--- config.mk ---
export PLATFORM = ihp-sg13g2
export DESIGN_NAME = addsub_arbiter
export DESIGN_NICKNAME = d
export VERILOG_FILES = /design/src/rtl/addsub_arbiter.sv
export SDC_FILE = /design/constraint.sdc
export NUM_CORES = 1
export LEC_CHECK = 0
export ABC_CLOCK_PERIOD_IN_PS = 7450
export BUFFER_PORTS_ARGS = -buffer_cell sg13g2_buf_2
export CAP_MARGIN = 20
export CELL_PAD_IN_SITES_DETAIL_PLACEMENT = 0
export CELL_PAD_IN_SITES_GLOBAL_PLACEMENT = 1
export CORE_MARGIN = 25
export CORE_UTILIZATION = 41
export CTS_BUF_LIST = sg13g2_buf_16
export CTS_CLUSTER_DIAMETER = 120
export DETAILED_ROUTE_END_ITERATION = 7
export GPL_ROUTABILITY_DRIVEN = 0
export HOLD_SLACK_MARGIN = 0.1
export PLACE_DENSITY = 0.95
export SETUP_SLACK_MARGIN = 0.4
export SYNTH_ARGS = -nofsm -noshare
export SYNTH_HDL_FRONTEND = slang
export SYNTH_SLANG_ARGS = --single-unit
--- constraint.sdc ---
create_clock -name clk -period 7.45 [get_ports clk]
set_clock_uncertainty 0.1 [all_clocks]
set_input_delay 1.49 -clock clk [delete_from_list [all_inputs] [get_ports clk]]
set_output_delay 1.49 -clock clk [all_outputs]
set_load 0.02 [all_outputs]
--- src/rtl/addsub_arbiter.sv ---
// Round-robin arbiter sharing one 16-bit signed add/subtract unit among N
// requesters, with a registered tagged response slot and sticky overflow flag.
module addsub_arbiter #(
  parameter  int unsigned N  = 4,
  localparam int unsigned IW = (N > 1) ? $clog2(N) : 1
) (
  input  logic              clk,
  input  logic              rst,
  input  logic [N-1:0]      req_valid,
  input  logic [N-1:0]      req_op,
  input  logic [16*N-1:0]   req_a,
  input  logic [16*N-1:0]   req_b,
  output logic [N-1:0]      req_ready,
  output logic              rsp_valid,
  input  logic              rsp_ready,
  output logic [IW-1:0]     rsp_id,
  output logic [15:0]       rsp_result,
  output logic              rsp_overflow,
  output logic              ovf_sticky,
  input  logic              ovf_clear
);

  localparam int unsigned DW = 16;

  logic [IW-1:0] ptr_q, ptr_d;
  logic          rsp_valid_q, rsp_valid_d;
  logic [IW-1:0] rsp_id_q, rsp_id_d;
  logic [DW-1:0] rsp_result_q, rsp_result_d;
  logic          rsp_ovf_q, rsp_ovf_d;
  logic          sticky_q, sticky_d;

  logic [2*N-1:0] dbl_c;
  logic [N-1:0]   rot_c;
  logic [IW-1:0]  off_c;
  logic [IW:0]    sum_id_c;
  logic [IW-1:0]  gid_c;
  logic           found_c, free_c, accept_c;
  logic [DW-1:0]  a_c, b_c, b_eff_c, res_c;
  logic           op_c, ovf_c;

  assign free_c = !rsp_valid_q || rsp_ready;

  // Rotate requests so the pointer sits at bit 0, pick the lowest, rotate back.
  always_comb begin
    dbl_c    = {req_valid, req_valid} >> ptr_q;
    rot_c    = dbl_c[N-1:0];
    found_c  = 1'b0;
    off_c    = '0;
    for (int i = 0; i < int'(N); i++) begin
      if (rot_c[i] && !found_c) begin
        found_c = 1'b1;
        off_c   = IW'(i);
      end
    end
    sum_id_c = {1'b0, ptr_q} + {1'b0, off_c};
    if (sum_id_c >= (IW+1)'(N)) sum_id_c = sum_id_c - (IW+1)'(N);
    gid_c    = sum_id_c[IW-1:0];
    accept_c = found_c && free_c && !rst;
    req_ready = '0;
    if (accept_c) req_ready[gid_c] = 1'b1;
  end

  always_comb begin
    a_c  = '0;
    b_c  = '0;
    op_c = 1'b0;
    for (int i = 0; i < int'(N); i++) begin
      if (req_ready[i]) begin
        a_c  = req_a[i*DW +: DW];
        b_c  = req_b[i*DW +: DW];
        op_c = req_op[i];
      end
    end
    b_eff_c = op_c ? ~b_c : b_c;
    res_c   = a_c + b_eff_c + DW'(op_c);
    ovf_c   = op_c ? ((a_c[DW-1] != b_c[DW-1]) && (res_c[DW-1] != a_c[DW-1]))
                   : ((a_c[DW-1] == b_c[DW-1]) && (res_c[DW-1] != a_c[DW-1]));
  end

  always_comb begin
    ptr_d        = ptr_q;
    rsp_valid_d  = rsp_valid_q;
    rsp_id_d     = rsp_id_q;
    rsp_result_d = rsp_result_q;
    rsp_ovf_d    = rsp_ovf_q;
    sticky_d     = sticky_q;
    if (accept_c) begin
      ptr_d        = (gid_c == IW'(N-1)) ? '0 : gid_c + IW'(1);
      rsp_valid_d  = 1'b1;
      rsp_id_d     = gid_c;
      rsp_result_d = res_c;
      rsp_ovf_d    = ovf_c;
    end else if (rsp_ready) begin
      rsp_valid_d  = 1'b0;
    end
    // Setting on an overflowing accept takes priority over a clear.
    if (accept_c && ovf_c) sticky_d = 1'b1;
    else if (ovf_clear)    sticky_d = 1'b0;
  end

  always_ff @(posedge clk) begin
    if (rst) begin
      ptr_q        <= '0;
      rsp_valid_q  <= 1'b0;
      rsp_id_q     <= '0;
      rsp_result_q <= '0;
      rsp_ovf_q    <= 1'b0;
      sticky_q     <= 1'b0;
    end else begin
      ptr_q        <= ptr_d;
      rsp_valid_q  <= rsp_valid_d;
      rsp_id_q     <= rsp_id_d;
      rsp_result_q <= rsp_result_d;
      rsp_ovf_q    <= rsp_ovf_d;
      sticky_q     <= sticky_d;
    end
  end

  assign rsp_valid    = rsp_valid_q;
  assign rsp_id       = rsp_id_q;
  assign rsp_result   = rsp_result_q;
  assign rsp_overflow = rsp_ovf_q;
  assign ovf_sticky   = sticky_q;

endmodule

==> results of run 1 <==
## cells by family after synthesis
kind of cell,share of synthesized area (%)
simple gates,28.6
compound gates,21.3
buf+inv,11.9
mux,11.6
xor+xnor,9.03
flops,17.5
other cells,0.113
## metal layers
metal	global-route usage, %	wire, µm	up-vias
Metal1	-	-	2075
Metal2	19.5	9380	1820
Metal3	13.7	9000	99
Metal5	0	0	-
Metal4	0.0289	516	0
## layout make-up
cell class	instances	area (µm²)	share of cell area, %
Multi-Input combinational cell	395	4530	57.7
Timing Repair Buffer	195	1710	21.8
Sequential cell	23	1130	14.3
Clock buffer	5	227	2.89
Tie cell	23	167	2.13
Inverter	15	81.6	1.04
Clock inverter	1	5.44	0.0693
## cells in the mapped netlist, drive strengths merged (15+ instances only)
cell / number / area share (%)
buf: 48 / 11
mux2: 41 / 12
nand2: 38 / 4.4
o21ai: 38 / 5.4
xnor2: 34 / 7.7
a21o: 29 / 5.8
nand3: 28 / 4.0
a21oi: 27 / 3.9
nor2: 27 / 3.2
dfrbpq: 23 / 18
and2: 20 / 2.8
a221oi: 19 / 4.3
inv: 15 / 1.3
## stage by stage
step,hold slack [ps],power [mW]
final,200,0.764
after global routing,214,0.812
after CTS,206,0.767
after detailed placement,198,0.623
after global placement,192,0.613
after floorplan,237,0.527
## placed cells by master (no fill, tap or decap), drive strengths merged
master  Yosys  layout
nor4        9       9
or3        14      14
nor2       27      27
mux2       41      41
and3        3       3
or4         1       1
nand4       6       6
nand2      38      38
nand2b      7       7
and4       14      14
buf        48     200
o21ai      38      38
a22oi      12      12
nor2b       8       8
xor2        6       6
a21o       29      29
dfrbpq     23      23
and2       20      20
nand3b      4       4
a21oi      27      27
a221oi     19      19
tiehi       1      23
or2         2       2
nand3      28      28
nor3        8       8
xnor2      34      34
inv        15      16
## power breakdown
| group | internal, mW | switching [mW] |
|---|---|---|
| sequential | 0.235 | 0.0168 |
| clock | 0.0982 | 0.0428 |
| combinational | 0.167 | 0.204 |
| total | 0.499 | 0.264 |
## worst paths after layout
| check | start | end | slack (ps) | cells past startpoint |
|---|---|---|---|---|
| setup reg to reg | ptr_q[0]$_SDFFE_PP0P_ | ovf_sticky$_SDFFE_PP0P_ | 4020 | 14 |
| setup / recovery | req_valid[2] | ovf_sticky$_SDFFE_PP0P_ | 2630 | 15 |
| hold / removal | rsp_id[1]$_SDFFE_PP0P_ | rsp_id[1]$_SDFFE_PP0P_ | 200 | 2 |
| hold reg to reg | rsp_id[1]$_SDFFE_PP0P_ | rsp_id[1]$_SDFFE_PP0P_ | 200 | 2 |
## state kept, by name, summed over array words and instances, names as in the netlist
signal	flops
rsp_overflow	1
rsp_valid	1
ovf_sticky	1
ptr_q	2
rsp_result	16
rsp_id	2
## worst register-to-register path: stages (launching register included)
cell and delay, ps:
sg13g2_dfrbpq_1 250, sg13g2_buf_1 180, sg13g2_nor2b_1 180, sg13g2_o21ai_1 90
sg13g2_and4_1 130, sg13g2_and4_1 110, sg13g2_nor3_1 570, sg13g2_xnor2_1 340
sg13g2_a221oi_1 230, sg13g2_nor4_1 100, sg13g2_a221oi_1 420, sg13g2_and3_2 280
sg13g2_nor4_2 70, sg13g2_or4_1 200, sg13g2_nand3_1 50
==> impl_metrics.prom, run 1 <==
# TYPE chip_impl_metric gauge
chip_impl_metric{name="worstPathRequired",unit="ps"} 7370
chip_impl_metric{name="final_cell_area",unit="mm²"} 0.00785
chip_impl_metric{name="final-instance-count-excl-fill",unit=""} 657
chip_impl_metric{name="timing_worst_slew_pin_value",unit="ps"} 712
chip_impl_metric{name="vias",unit=""} 3994
chip_impl_metric{name="hold_violations",unit=""} 0
chip_impl_metric{name="synth_warnings",unit=""} 1
chip_impl_metric{name="timing_max_transition_violations_final",unit=""} 0
chip_impl_metric{name="insertion_delay",unit="ps"} 140
chip_impl_metric{name="shortest_period_the_worst_path_allows",unit="ps"} 4820
chip_impl_info{name="timing.critical_path.max_delay_family",value="simple AND/OR/NAND/NOR gates"} 1
chip_impl_metric{name="num-fill-cells",unit=""} 940
chip_impl_info{name="crit_path_top_delay_cell",value="sg13g2_nor3_1"} 1
chip_impl_metric{name="dr.first_iter.drc_count",unit=""} 286
chip_impl_info{name="hold_path_class",value="reg -> reg"} 1
chip_impl_info{name="setup.worst_path.end_class",value="register"} 1
chip_impl_metric{name="critical_path.n_buffers_inverters",unit=""} 2
chip_impl_metric{name="preCtsSetupSlack",unit="ps"} 2540
chip_impl_info{name="unrepaired_setup_endpoints_after_global_routing",value="false"} 1
chip_impl_metric{name="placed_cells",unit=""} 651
chip_impl_metric{name="synth.yosys.seq_area_share",unit="%"} 17.5
chip_impl_metric{name="synth-seq-cells",unit=""} 23
chip_impl_metric{name="clkSlewWorstSetupHoldPaths",unit="ps"} 20
chip_impl_metric{name="drt_first_pass_iters",unit=""} 4
chip_impl_info{name="path_cells",value="buf_2 > buf_1 > nor2b_1 > o21ai_1 > and4_1 > and4_1 > nor3_1 > xnor2_1 > a221oi_1 > nor4_1 > a221oi_1 > and3_2 > nor4_2 > or4_1 > nand3_1"} 1
chip_impl_metric{name="netlist_instances",unit=""} 482
chip_impl_metric{name="timing.max_slew.rel_slack",unit="%"} 71.6
chip_impl_info{name="cts.root.buffer_cell",value="sg13g2_buf_16"} 1
chip_impl_metric{name="h-tree-depth",unit=""} 2
chip_impl_metric{name="area_growth_syn_to_layout",unit="%"} 22.2
chip_impl_metric{name="clock-sinks",unit=""} 23
chip_impl_metric{name="largest_fanout_on_the_critical_path",unit=""} 8
chip_impl_metric{name="clockBufferDepth",unit=""} 2
chip_impl_metric{name="first_global_vias",unit=""} 4166
chip_impl_metric{name="vdd_drop_max",unit="mV"} 2.63
chip_impl_metric{name="fin_nets",unit=""} 798
chip_impl_metric{name="die_h",unit="µm"} 175
chip_impl_metric{name="post_cts_hold_buffer_count",unit=""} 0
chip_impl_metric{name="wl",unit="µm"} 18900
chip_impl_info{name="timing_worst_setup_path_type",value="in -> reg"} 1
chip_impl_metric{name="finalCritPeriodShare",unit="%"} 64.7
chip_impl_metric{name="ant_diodes",unit=""} 0
chip_impl_metric{name="grt_first_pass_wirelength",unit="µm"} 28500
chip_impl_metric{name="crit_arrival",unit="ps"} 4740
chip_impl_info{name="clock_tree_from_tritoncts",value="built"} 1
chip_impl_info{name="most_instantiated_flip_flop_cell_in_the_synthesis_netlist",value="sg13g2_dfrbpq_1"} 1
chip_impl_metric{name="syn_area",unit="mm²"} 0.00643
chip_impl_metric{name="cts_bufs_inserted",unit=""} 5
chip_impl_metric{name="grt_max_degree",unit=""} 9
chip_impl_metric{name="antenna_violations_before_repair",unit=""} 0
chip_impl_metric{name="report.final.setup_viol",unit=""} 0
chip_impl_metric{name="fmaxAchievable",unit="MHz"} 207
chip_impl_info{name="status",value="finished, final reports clean"} 1
chip_impl_metric{name="port_buffers",unit=""} 164
chip_impl_metric{name="route.detailed.drc",unit=""} 0
chip_impl_metric{name="fanout_violations",unit=""} 0
chip_impl_metric{name="die_w",unit="µm"} 175
chip_impl_metric{name="resized_gates_after_cts",unit=""} 0
chip_impl_metric{name="timing.critical_path.slowest_cell_delay",unit="ps"} 570
chip_impl_metric{name="dieArea",unit="mm²"} 0.0307
chip_impl_metric{name="utilization",unit="%"} 52.2
chip_impl_metric{name="global_route.usage.total",unit="%"} 8.16
chip_impl_metric{name="power.leakage",unit="nW"} 486
chip_impl_metric{name="instance_area_at_placement",unit="mm²"} 0.00762
chip_impl_metric{name="floorplan.core_area",unit="mm²"} 0.0150
chip_impl_metric{name="setup-tns-final",unit="ps"} 0
chip_impl_metric{name="drtAntennaViolNets",unit=""} 0
chip_impl_metric{name="routedWlPerCell",unit="µm"} 28.8
chip_impl_metric{name="postCtsSetupBuffers",unit=""} 0
chip_impl_metric{name="power_density",unit="mW/mm²"} 97.3
chip_impl_metric{name="num_tapcells",unit=""} 0
chip_impl_metric{name="number_of_max_capacitance_violations_reported",unit=""} 0
chip_impl_metric{name="design.portCount",unit=""} 165
chip_impl_metric{name="initial_core_util",unit="%"} 42.7
chip_impl_info{name="worstSetupStartpointType",value="input port"} 1
chip_impl_metric{name="dpl.hpwl",unit="µm"} 16200
chip_impl_metric{name="rows",unit=""} 32
chip_impl_metric{name="syn_area_per_cell",unit="µm²"} 13.3
chip_impl_metric{name="viasPerCell",unit=""} 6.08
chip_impl_metric{name="layout_cell_share_with_drive_strength_beyond_1",unit="%"} 27.4
chip_impl_metric{name="synth_cell_types",unit=""} 38
chip_impl_metric{name="total_global_routing_overflow",unit=""} 0
chip_impl_metric{name="finalWorstSetupSlack",unit="ps"} 2630
Note: power is estimated with default switching activity, not from simulation.
==> run 2, diff against run 1 <==
- ABC_AREA: unset -> 1
- ABC_CLOCK_PERIOD_IN_PS: 7450 -> 4470
- CORE_UTILIZATION: 41 -> 34
- PLACE_DENSITY: 0.95 -> 0.91
- clock period: 7.45 -> 4.47 ns (I/O delays scaled with it)
==> run 2 against run 1 <==
  * Die area fell by 3.8%
  * Largest cell class unchanged
  * Cell area down 12%
  * Hold slack better by 1.7 ps
  * Sequential share of layout area grew 2.0 points
  * Utilization down 3.9 points
  * Global-route usage fell by 1.4 points
  * Setup slack worse by 1900 ps
  * Critical path depth up 24
==> impl_metrics.prom, run 2 <==
# TYPE chip_impl_metric gauge
chip_impl_metric{name="syn_area",unit="mm²"} 0.00505
chip_impl_metric{name="global_route.usage.total",unit="%"} 6.75
chip_impl_info{name="layout.cells.most_common",value="sg13g2_buf_2"} 1
chip_impl_metric{name="first_global_vias",unit=""} 3381
chip_impl_info{name="ys_top_cells_by_area",value="sg13g2_dfrbpq_1, sg13g2_nand2_2, sg13g2_nand2_1"} 1
chip_impl_info{name="status",value="finished, final reports clean"} 1
chip_impl_metric{name="yosysTopAreaCellShare",unit="%"} 22.3
chip_impl_metric{name="synth.yosys.seq_area_share",unit="%"} 22.3
chip_impl_metric{name="insertion_delay",unit="ps"} 130
chip_impl_metric{name="timing.max_slew.rel_slack",unit="%"} 86.5
chip_impl_info{name="yosysMostFrequentCell",value="sg13g2_nand2_1"} 1
chip_impl_info{name="setup.worst_path.end_class",value="register"} 1
chip_impl_metric{name="finalCritPeriodShare",unit="%"} 83.9
chip_impl_metric{name="grt_max_degree",unit=""} 9
chip_impl_metric{name="netlist_instances",unit=""} 419
chip_impl_metric{name="fin_nets",unit=""} 763
chip_impl_metric{name="total_global_routing_overflow",unit=""} 0
chip_impl_metric{name="viasPerCell",unit=""} 5.26
chip_impl_metric{name="dr.first_iter.drc_count",unit=""} 125
chip_impl_metric{name="timing.critical_path.slowest_cell_delay",unit="ps"} 230
chip_impl_metric{name="h-tree-depth",unit=""} 2
chip_impl_info{name="path_common_cell",value="sg13g2_nand2_2"} 1
chip_impl_metric{name="dieArea",unit="mm²"} 0.0295
chip_impl_info{name="yosysTopAreaCell",value="sg13g2_dfrbpq_1"} 1
chip_impl_metric{name="port_buffers",unit=""} 164
chip_impl_info{name="hold_path_class",value="reg -> reg"} 1
chip_impl_metric{name="floorplan.core_area",unit="mm²"} 0.0142
chip_impl_info{name="synth.cells.most_frequent",value="sg13g2_nand2_1, sg13g2_nand2_2, sg13g2_a22oi_1"} 1
chip_impl_metric{name="rows",unit=""} 31
chip_impl_metric{name="synth-seq-cells",unit=""} 23
chip_impl_metric{name="route.detailed.drc",unit=""} 0
chip_impl_metric{name="clock-sinks",unit=""} 23
chip_impl_metric{name="hold_violations",unit=""} 0
chip_impl_metric{name="dpl.hpwl",unit="µm"} 13500
chip_impl_metric{name="largest_fanout_on_the_critical_path",unit=""} 7
chip_impl_metric{name="wl",unit="µm"} 15200
chip_impl_info{name="worstSetupStartpointType",value="input port"} 1
chip_impl_info{name="highest_count_cells_in_the_layout_ignoring_fill_and_taps",value="sg13g2_buf_2, sg13g2_nand2_1, sg13g2_nand2_2, sg13g2_a22oi_1, sg13g2_nand3_1"} 1
chip_impl_metric{name="grt_first_pass_wirelength",unit="µm"} 22500
chip_impl_metric{name="cts_bufs_inserted",unit=""} 5
chip_impl_metric{name="drtAntennaViolNets",unit=""} 0
chip_impl_info{name="unrepaired_setup_endpoints_after_global_routing",value="false"} 1
chip_impl_metric{name="design.portCount",unit=""} 165
chip_impl_metric{name="area_growth_syn_to_layout",unit="%"} 36.2
chip_impl_info{name="clock_tree_from_tritoncts",value="built"} 1
chip_impl_metric{name="fanout_violations",unit=""} 0
chip_impl_metric{name="worstPathRequired",unit="ps"} 4380
chip_impl_metric{name="num_tapcells",unit=""} 0
chip_impl_metric{name="die_h",unit="µm"} 172
chip_impl_metric{name="timing_max_transition_violations_final",unit=""} 0
chip_impl_metric{name="clockBufferDepth",unit=""} 2
chip_impl_metric{name="rrSetupSlack",unit="ps"} 1110
chip_impl_metric{name="synth_cell_types",unit=""} 28
chip_impl_metric{name="syn_area_per_cell",unit="µm²"} 12.1
chip_impl_metric{name="crit_arrival",unit="ps"} 3660
chip_impl_metric{name="vias",unit=""} 3270
chip_impl_metric{name="report.final.setup_viol",unit=""} 0
chip_impl_metric{name="fmaxAchievable",unit="MHz"} 267
chip_impl_metric{name="shortest_period_the_worst_path_allows",unit="ps"} 3750
chip_impl_metric{name="setup-tns-final",unit="ps"} 0
chip_impl_info{name="most_instantiated_flip_flop_cell_in_the_synthesis_netlist",value="sg13g2_dfrbpq_1"} 1
chip_impl_info{name="timing_worst_setup_path_type",value="in -> reg"} 1
chip_impl_metric{name="ant_diodes",unit=""} 0
chip_impl_metric{name="die_w",unit="µm"} 172
chip_impl_metric{name="placed_cells",unit=""} 608
chip_impl_metric{name="largest_register_ff_count",unit=""} 16
chip_impl_metric{name="clkSlewWorstSetupHoldPaths",unit="ps"} 20
chip_impl_metric{name="routedWlPerCell",unit="µm"} 24.4
chip_impl_metric{name="initial_core_util",unit="%"} 35.5
chip_impl_metric{name="drt_first_pass_iters",unit=""} 4
chip_impl_metric{name="antenna_violations_before_repair",unit=""} 0
chip_impl_metric{name="timing_worst_slew_pin_value",unit="ps"} 338
chip_impl_info{name="cts.root.buffer_cell",value="sg13g2_buf_16"} 1
chip_impl_metric{name="layout_cell_share_with_drive_strength_beyond_1",unit="%"} 41.3
chip_impl_metric{name="final-instance-count-excl-fill",unit=""} 622
chip_impl_metric{name="synth_warnings",unit=""} 1
chip_impl_info{name="crit_path_top_delay_cell",value="sg13g2_nor2_2"} 1
chip_impl_metric{name="number_of_max_capacitance_violations_reported",unit=""} 0
run 2: cell count changes in the layout (fill, tap and decap cells not counted), sizes merged, moves of 14 or more:
cell | before | now
o21ai | 38 | 11
a221oi | 19 | 0
and4 | 14 | 0
mux2 | 41 | 0
a22oi | 12 | 45
and2 | 20 | 1
or3 | 14 | 0
nand2 | 38 | 149
a21o | 29 | 11
run 2: cell families after synthesis:
group / Yosys count / synth area share [%]
and+or+nand+nor: 237 / 41.6
AOI/OAI and AO/OA: 82 / 17.4
buffers and inverters: 43 / 8.98
xor gates and xnor gates: 33 / 9.49
DFF: 23 / 22.3
other: 1 / 0.144
run 2: final cells by class:
| type | count | area [µm²] |
|---|---|---|
| Clock buffer | 5 | 227 |
| Clock inverter | 1 | 5.44 |
| Fill cell | 912 | 7350 |
| Inverter | 26 | 185 |
| Multi-Input combinational cell | 352 | 3470 |
| Sequential cell | 23 | 1130 |
| Tie cell | 23 | 167 |
| Timing Repair Buffer | 192 | 1700 |
run 2: critical path, delay by kind of cell:
family	cells	cell delay [ps]
AND/OR/NAND/NOR	33	2180
XOR/XNOR	1	190
buffers and inverters	2	130
AO/OA/AOI/OAI	3	280
run 2: final timing paths:
check / from / endpoint / depth (start not counted)
worst max-delay path: req_valid[2] / ovf_sticky$_SDFFE_PP0P_ / 39
worst min-delay path: rsp_overflow$_SDFFE_PP0P_ / rsp_overflow$_SDFFE_PP0P_ / 2
worst max register to register: ptr_q[0]$_SDFFE_PP0P_ / ovf_sticky$_SDFFE_PP0P_ / 39
worst min register to register: rsp_overflow$_SDFFE_PP0P_ / rsp_overflow$_SDFFE_PP0P_ / 2
run 2: routing by layer:
layer | global-route usage, % | part of all wire [%] | up-vias | wire length, µm
Metal1 | - | - | 1786 | -
Metal2 | 17.3 | 55 | 1426 | 8420
Metal3 | 10.3 | 42 | 58 | 6390
Metal4 | 0.169 | 2.5 | 0 | 383
Metal5 | 0 | 0 | - | 0
run 2: what timing repair did:
item                                    CTS  global route
setup buffers                             0             8
gates resized for setup                   0             4
endpoints found under the setup margin    0             5
hold buffers                              0             0
run 2: through the flow:
step | setup WS [ps] | instance area (µm²) | hold WS, ps | util (%)
global placement | 542 | 6580 | 182 | 46.2
global route | 399 | 6880 | 215 | 48.3
CTS | 577 | 6810 | 203 | 47.8
detailed placement | 450 | 6580 | 195 | 46.2
floorplan | 1050 | 5210 | 227 | -
finish | 719 | 6880 | 201 | 48.3
Power of run 2 is not shown: default switching activity piles up to over one toggle a cycle in this logic, so the estimate is an artifact.
==> run 3, diff against run 2 <==
- ABC_CLOCK_PERIOD_IN_PS: 4470 -> 3700
- clock period: 4.47 -> 3.7 ns (I/O delays scaled with it)
==> run 3 against run 2 <==
  * Critical path depth grew 1
  * Flip-flop and latch count is the same
  * First-iteration DRC count shrank 4.0%
==> impl_metrics.prom, run 3 (synthesis gave the netlist of run 2 again) <==
# TYPE chip_impl_metric gauge
chip_impl_metric{name="num_tapcells",unit=""} 0
chip_impl_metric{name="die_w",unit="µm"} 172
chip_impl_metric{name="fanout_violations",unit=""} 0
chip_impl_info{name="hold_path_class",value="reg -> reg"} 1
chip_impl_metric{name="grt_max_degree",unit=""} 9
chip_impl_metric{name="cts_bufs_inserted",unit=""} 5
chip_impl_metric{name="total_global_routing_overflow",unit=""} 0
chip_impl_info{name="cts.root.buffer_cell",value="sg13g2_buf_16"} 1
chip_impl_metric{name="crit_arrival",unit="ps"} 3500
chip_impl_metric{name="hold_violations",unit=""} 0
chip_impl_metric{name="insertion_delay",unit="ps"} 130
chip_impl_metric{name="drt_first_pass_iters",unit=""} 4
chip_impl_metric{name="report.final.setup_viol",unit=""} 0
chip_impl_metric{name="vias",unit=""} 3498
chip_impl_metric{name="post_cts_hold_buffer_count",unit=""} 0
chip_impl_metric{name="wl",unit="µm"} 16100
chip_impl_info{name="topRoutingLayerUsed",value="Metal4"} 1
chip_impl_info{name="path_common_cell",value="sg13g2_nand2_2"} 1
chip_impl_info{name="layout.cells.most_common",value="sg13g2_buf_2"} 1
chip_impl_metric{name="metal2_routed_wirelength_after_detailed_routing",unit="µm"} 9250
chip_impl_metric{name="global_route.usage.total",unit="%"} 6.97
chip_impl_info{name="crit_path_top_delay_cell",value="sg13g2_buf_4"} 1
chip_impl_metric{name="die_h",unit="µm"} 172
chip_impl_metric{name="final-instance-count-excl-fill",unit=""} 688
chip_impl_metric{name="clockBufferDepth",unit=""} 2
chip_impl_metric{name="viasPerCell",unit=""} 5.08
chip_impl_metric{name="antenna_violations_before_repair",unit=""} 0
chip_impl_metric{name="setup-tns-final",unit="ps"} 0
chip_impl_metric{name="timing.max_slew.rel_slack",unit="%"} 86.9
chip_impl_metric{name="placed_cells",unit=""} 616
chip_impl_metric{name="timing.critical_path.slowest_cell_delay",unit="ps"} 120
chip_impl_metric{name="timing_worst_slew_pin_value",unit="ps"} 330
chip_impl_metric{name="finalCritPeriodShare",unit="%"} 96.8
chip_impl_metric{name="area_growth_syn_to_layout",unit="%"} 50.2
chip_impl_metric{name="layout_cell_share_with_drive_strength_beyond_1",unit="%"} 43.8
chip_impl_metric{name="clock-sinks",unit=""} 23
chip_impl_info{name="clock_tree_from_tritoncts",value="built"} 1
chip_impl_metric{name="utilization",unit="%"} 53.3
chip_impl_metric{name="drtAntennaViolNets",unit=""} 0
chip_impl_info{name="setup.worst_path.end_class",value="register"} 1
chip_impl_info{name="worstSetupStartpointType",value="input port"} 1
chip_impl_info{name="timing_worst_setup_path_type",value="in -> reg"} 1
chip_impl_info{name="highest_count_cells_in_the_layout_ignoring_fill_and_taps",value="sg13g2_buf_2, sg13g2_nand2_2, sg13g2_buf_1, sg13g2_nand2_1, sg13g2_a22oi_1"} 1
chip_impl_info{name="unrepaired_setup_endpoints_after_global_routing",value="true"} 1
chip_impl_metric{name="dpl.hpwl",unit="µm"} 13500
chip_impl_metric{name="fin_nets",unit=""} 829
chip_impl_metric{name="grt_first_pass_wirelength",unit="µm"} 23500
chip_impl_metric{name="largest_fanout_on_the_critical_path",unit=""} 5
chip_impl_metric{name="shortest_period_the_worst_path_allows",unit="ps"} 3580
chip_impl_metric{name="route.detailed.drc",unit=""} 0
chip_impl_metric{name="port_buffers",unit=""} 164
chip_impl_metric{name="routedWlPerCell",unit="µm"} 23.4
chip_impl_metric{name="floorplan.core_area",unit="mm²"} 0.0142
chip_impl_metric{name="dieArea",unit="mm²"} 0.0295
chip_impl_info{name="timing.critical_path.max_delay_family",value="buffers and inverters"} 1
chip_impl_metric{name="largest_register_ff_count",unit=""} 16
chip_impl_metric{name="design.portCount",unit=""} 165
chip_impl_metric{name="route.metal4.wl",unit="µm"} 357
chip_impl_metric{name="number_of_max_capacitance_violations_reported",unit=""} 0
chip_impl_metric{name="rows",unit=""} 31
chip_impl_metric{name="ant_diodes",unit=""} 0
chip_impl_metric{name="critical_path.n_buffers_inverters",unit=""} 20
chip_impl_metric{name="preCtsSetupSlack",unit="ps"} -63.3
chip_impl_metric{name="dr.first_iter.drc_count",unit=""} 120
chip_impl_info{name="status",value="finished, final reports clean"} 1
chip_impl_metric{name="routed-wl-metal3",unit="µm"} 6520
chip_impl_metric{name="worstPathRequired",unit="ps"} 3620
chip_impl_metric{name="h-tree-depth",unit=""} 2
chip_impl_metric{name="clkSlewWorstSetupHoldPaths",unit="ps"} 20
chip_impl_metric{name="initial_core_util",unit="%"} 35.5
chip_impl_metric{name="fmaxAchievable",unit="MHz"} 279
chip_impl_metric{name="finalWorstSetupSlack",unit="ps"} 117
chip_impl_metric{name="first_global_vias",unit=""} 3553
chip_impl_metric{name="timing_max_transition_violations_final",unit=""} 0
==> run 3: cell count changes in the layout (fill, tap and decap cells not counted), sizes merged <==
cell / delta
buf: +66
==> run 3: worst register-to-register path, delay by kind of cell, from the launching register on <==
family | cells | stage delay (ps)
AO/OA/AOI/OAI | 3 | 250
buffers and inverters | 19 | 1370
AND/OR/NAND/NOR | 16 | 1050
flip-flops | 1 | 380
XOR/XNOR | 1 | 90
==> run 3: final cells by class <==
cell class                 count  area (µm²)
inverter                      26         189
clock inverter                 1        5.44
clock buffer                   5         227
tie                           23         167
fill                         841        6640
multi-input combinational    352        3550
timing repair buffer         258        2320
sequential                    23        1130
==> run 3: layer usage <==
metal | vias to the layer above | GRT usage (%)
Metal1 | 1922 | -
Metal2 | 1511 | 17.8
Metal3 | 65 | 10.7
Metal4 | 0 | 0.231
Metal5 | - | 0
==> run 3: metrics by stage <==
stage	area, µm²	hold WS [ps]
3_3_place_gp	6630	179
6_report	7590	201
5_1_grt	7590	219
2_1_floorplan	5210	227
3_5_place_dp	6630	198
4_1_cts	7360	205
==> run 3: final timing paths <==
check                         startpoint                         end  slack, ps  cells past startpoint
setup reg to reg   ptr_q[0]$_SDFFE_PP0P_  rsp_result[3]$_SDFFE_PP0P_        330                     39
setup / recovery            req_valid[2]  rsp_result[3]$_SDFFE_PP0P_        120                     40
hold / removal    rsp_id[1]$_SDFFE_PP0P_      rsp_id[1]$_SDFFE_PP0P_        200                      2
hold reg to reg   rsp_id[1]$_SDFFE_PP0P_      rsp_id[1]$_SDFFE_PP0P_        200                      2
==> run 3: what timing repair did <==
| action | 4_1_cts | 5_1_grt |
|---|---|---|
| pin swaps | 26 | 21 |
| endpoints found under the setup margin | 10 | 12 |
| hold endpoints to repair | 0 | 0 |
| setup buffers | 49 | 17 |
| gates resized for setup | 31 | 22 |
Power of run 3 is left out for the same reason.
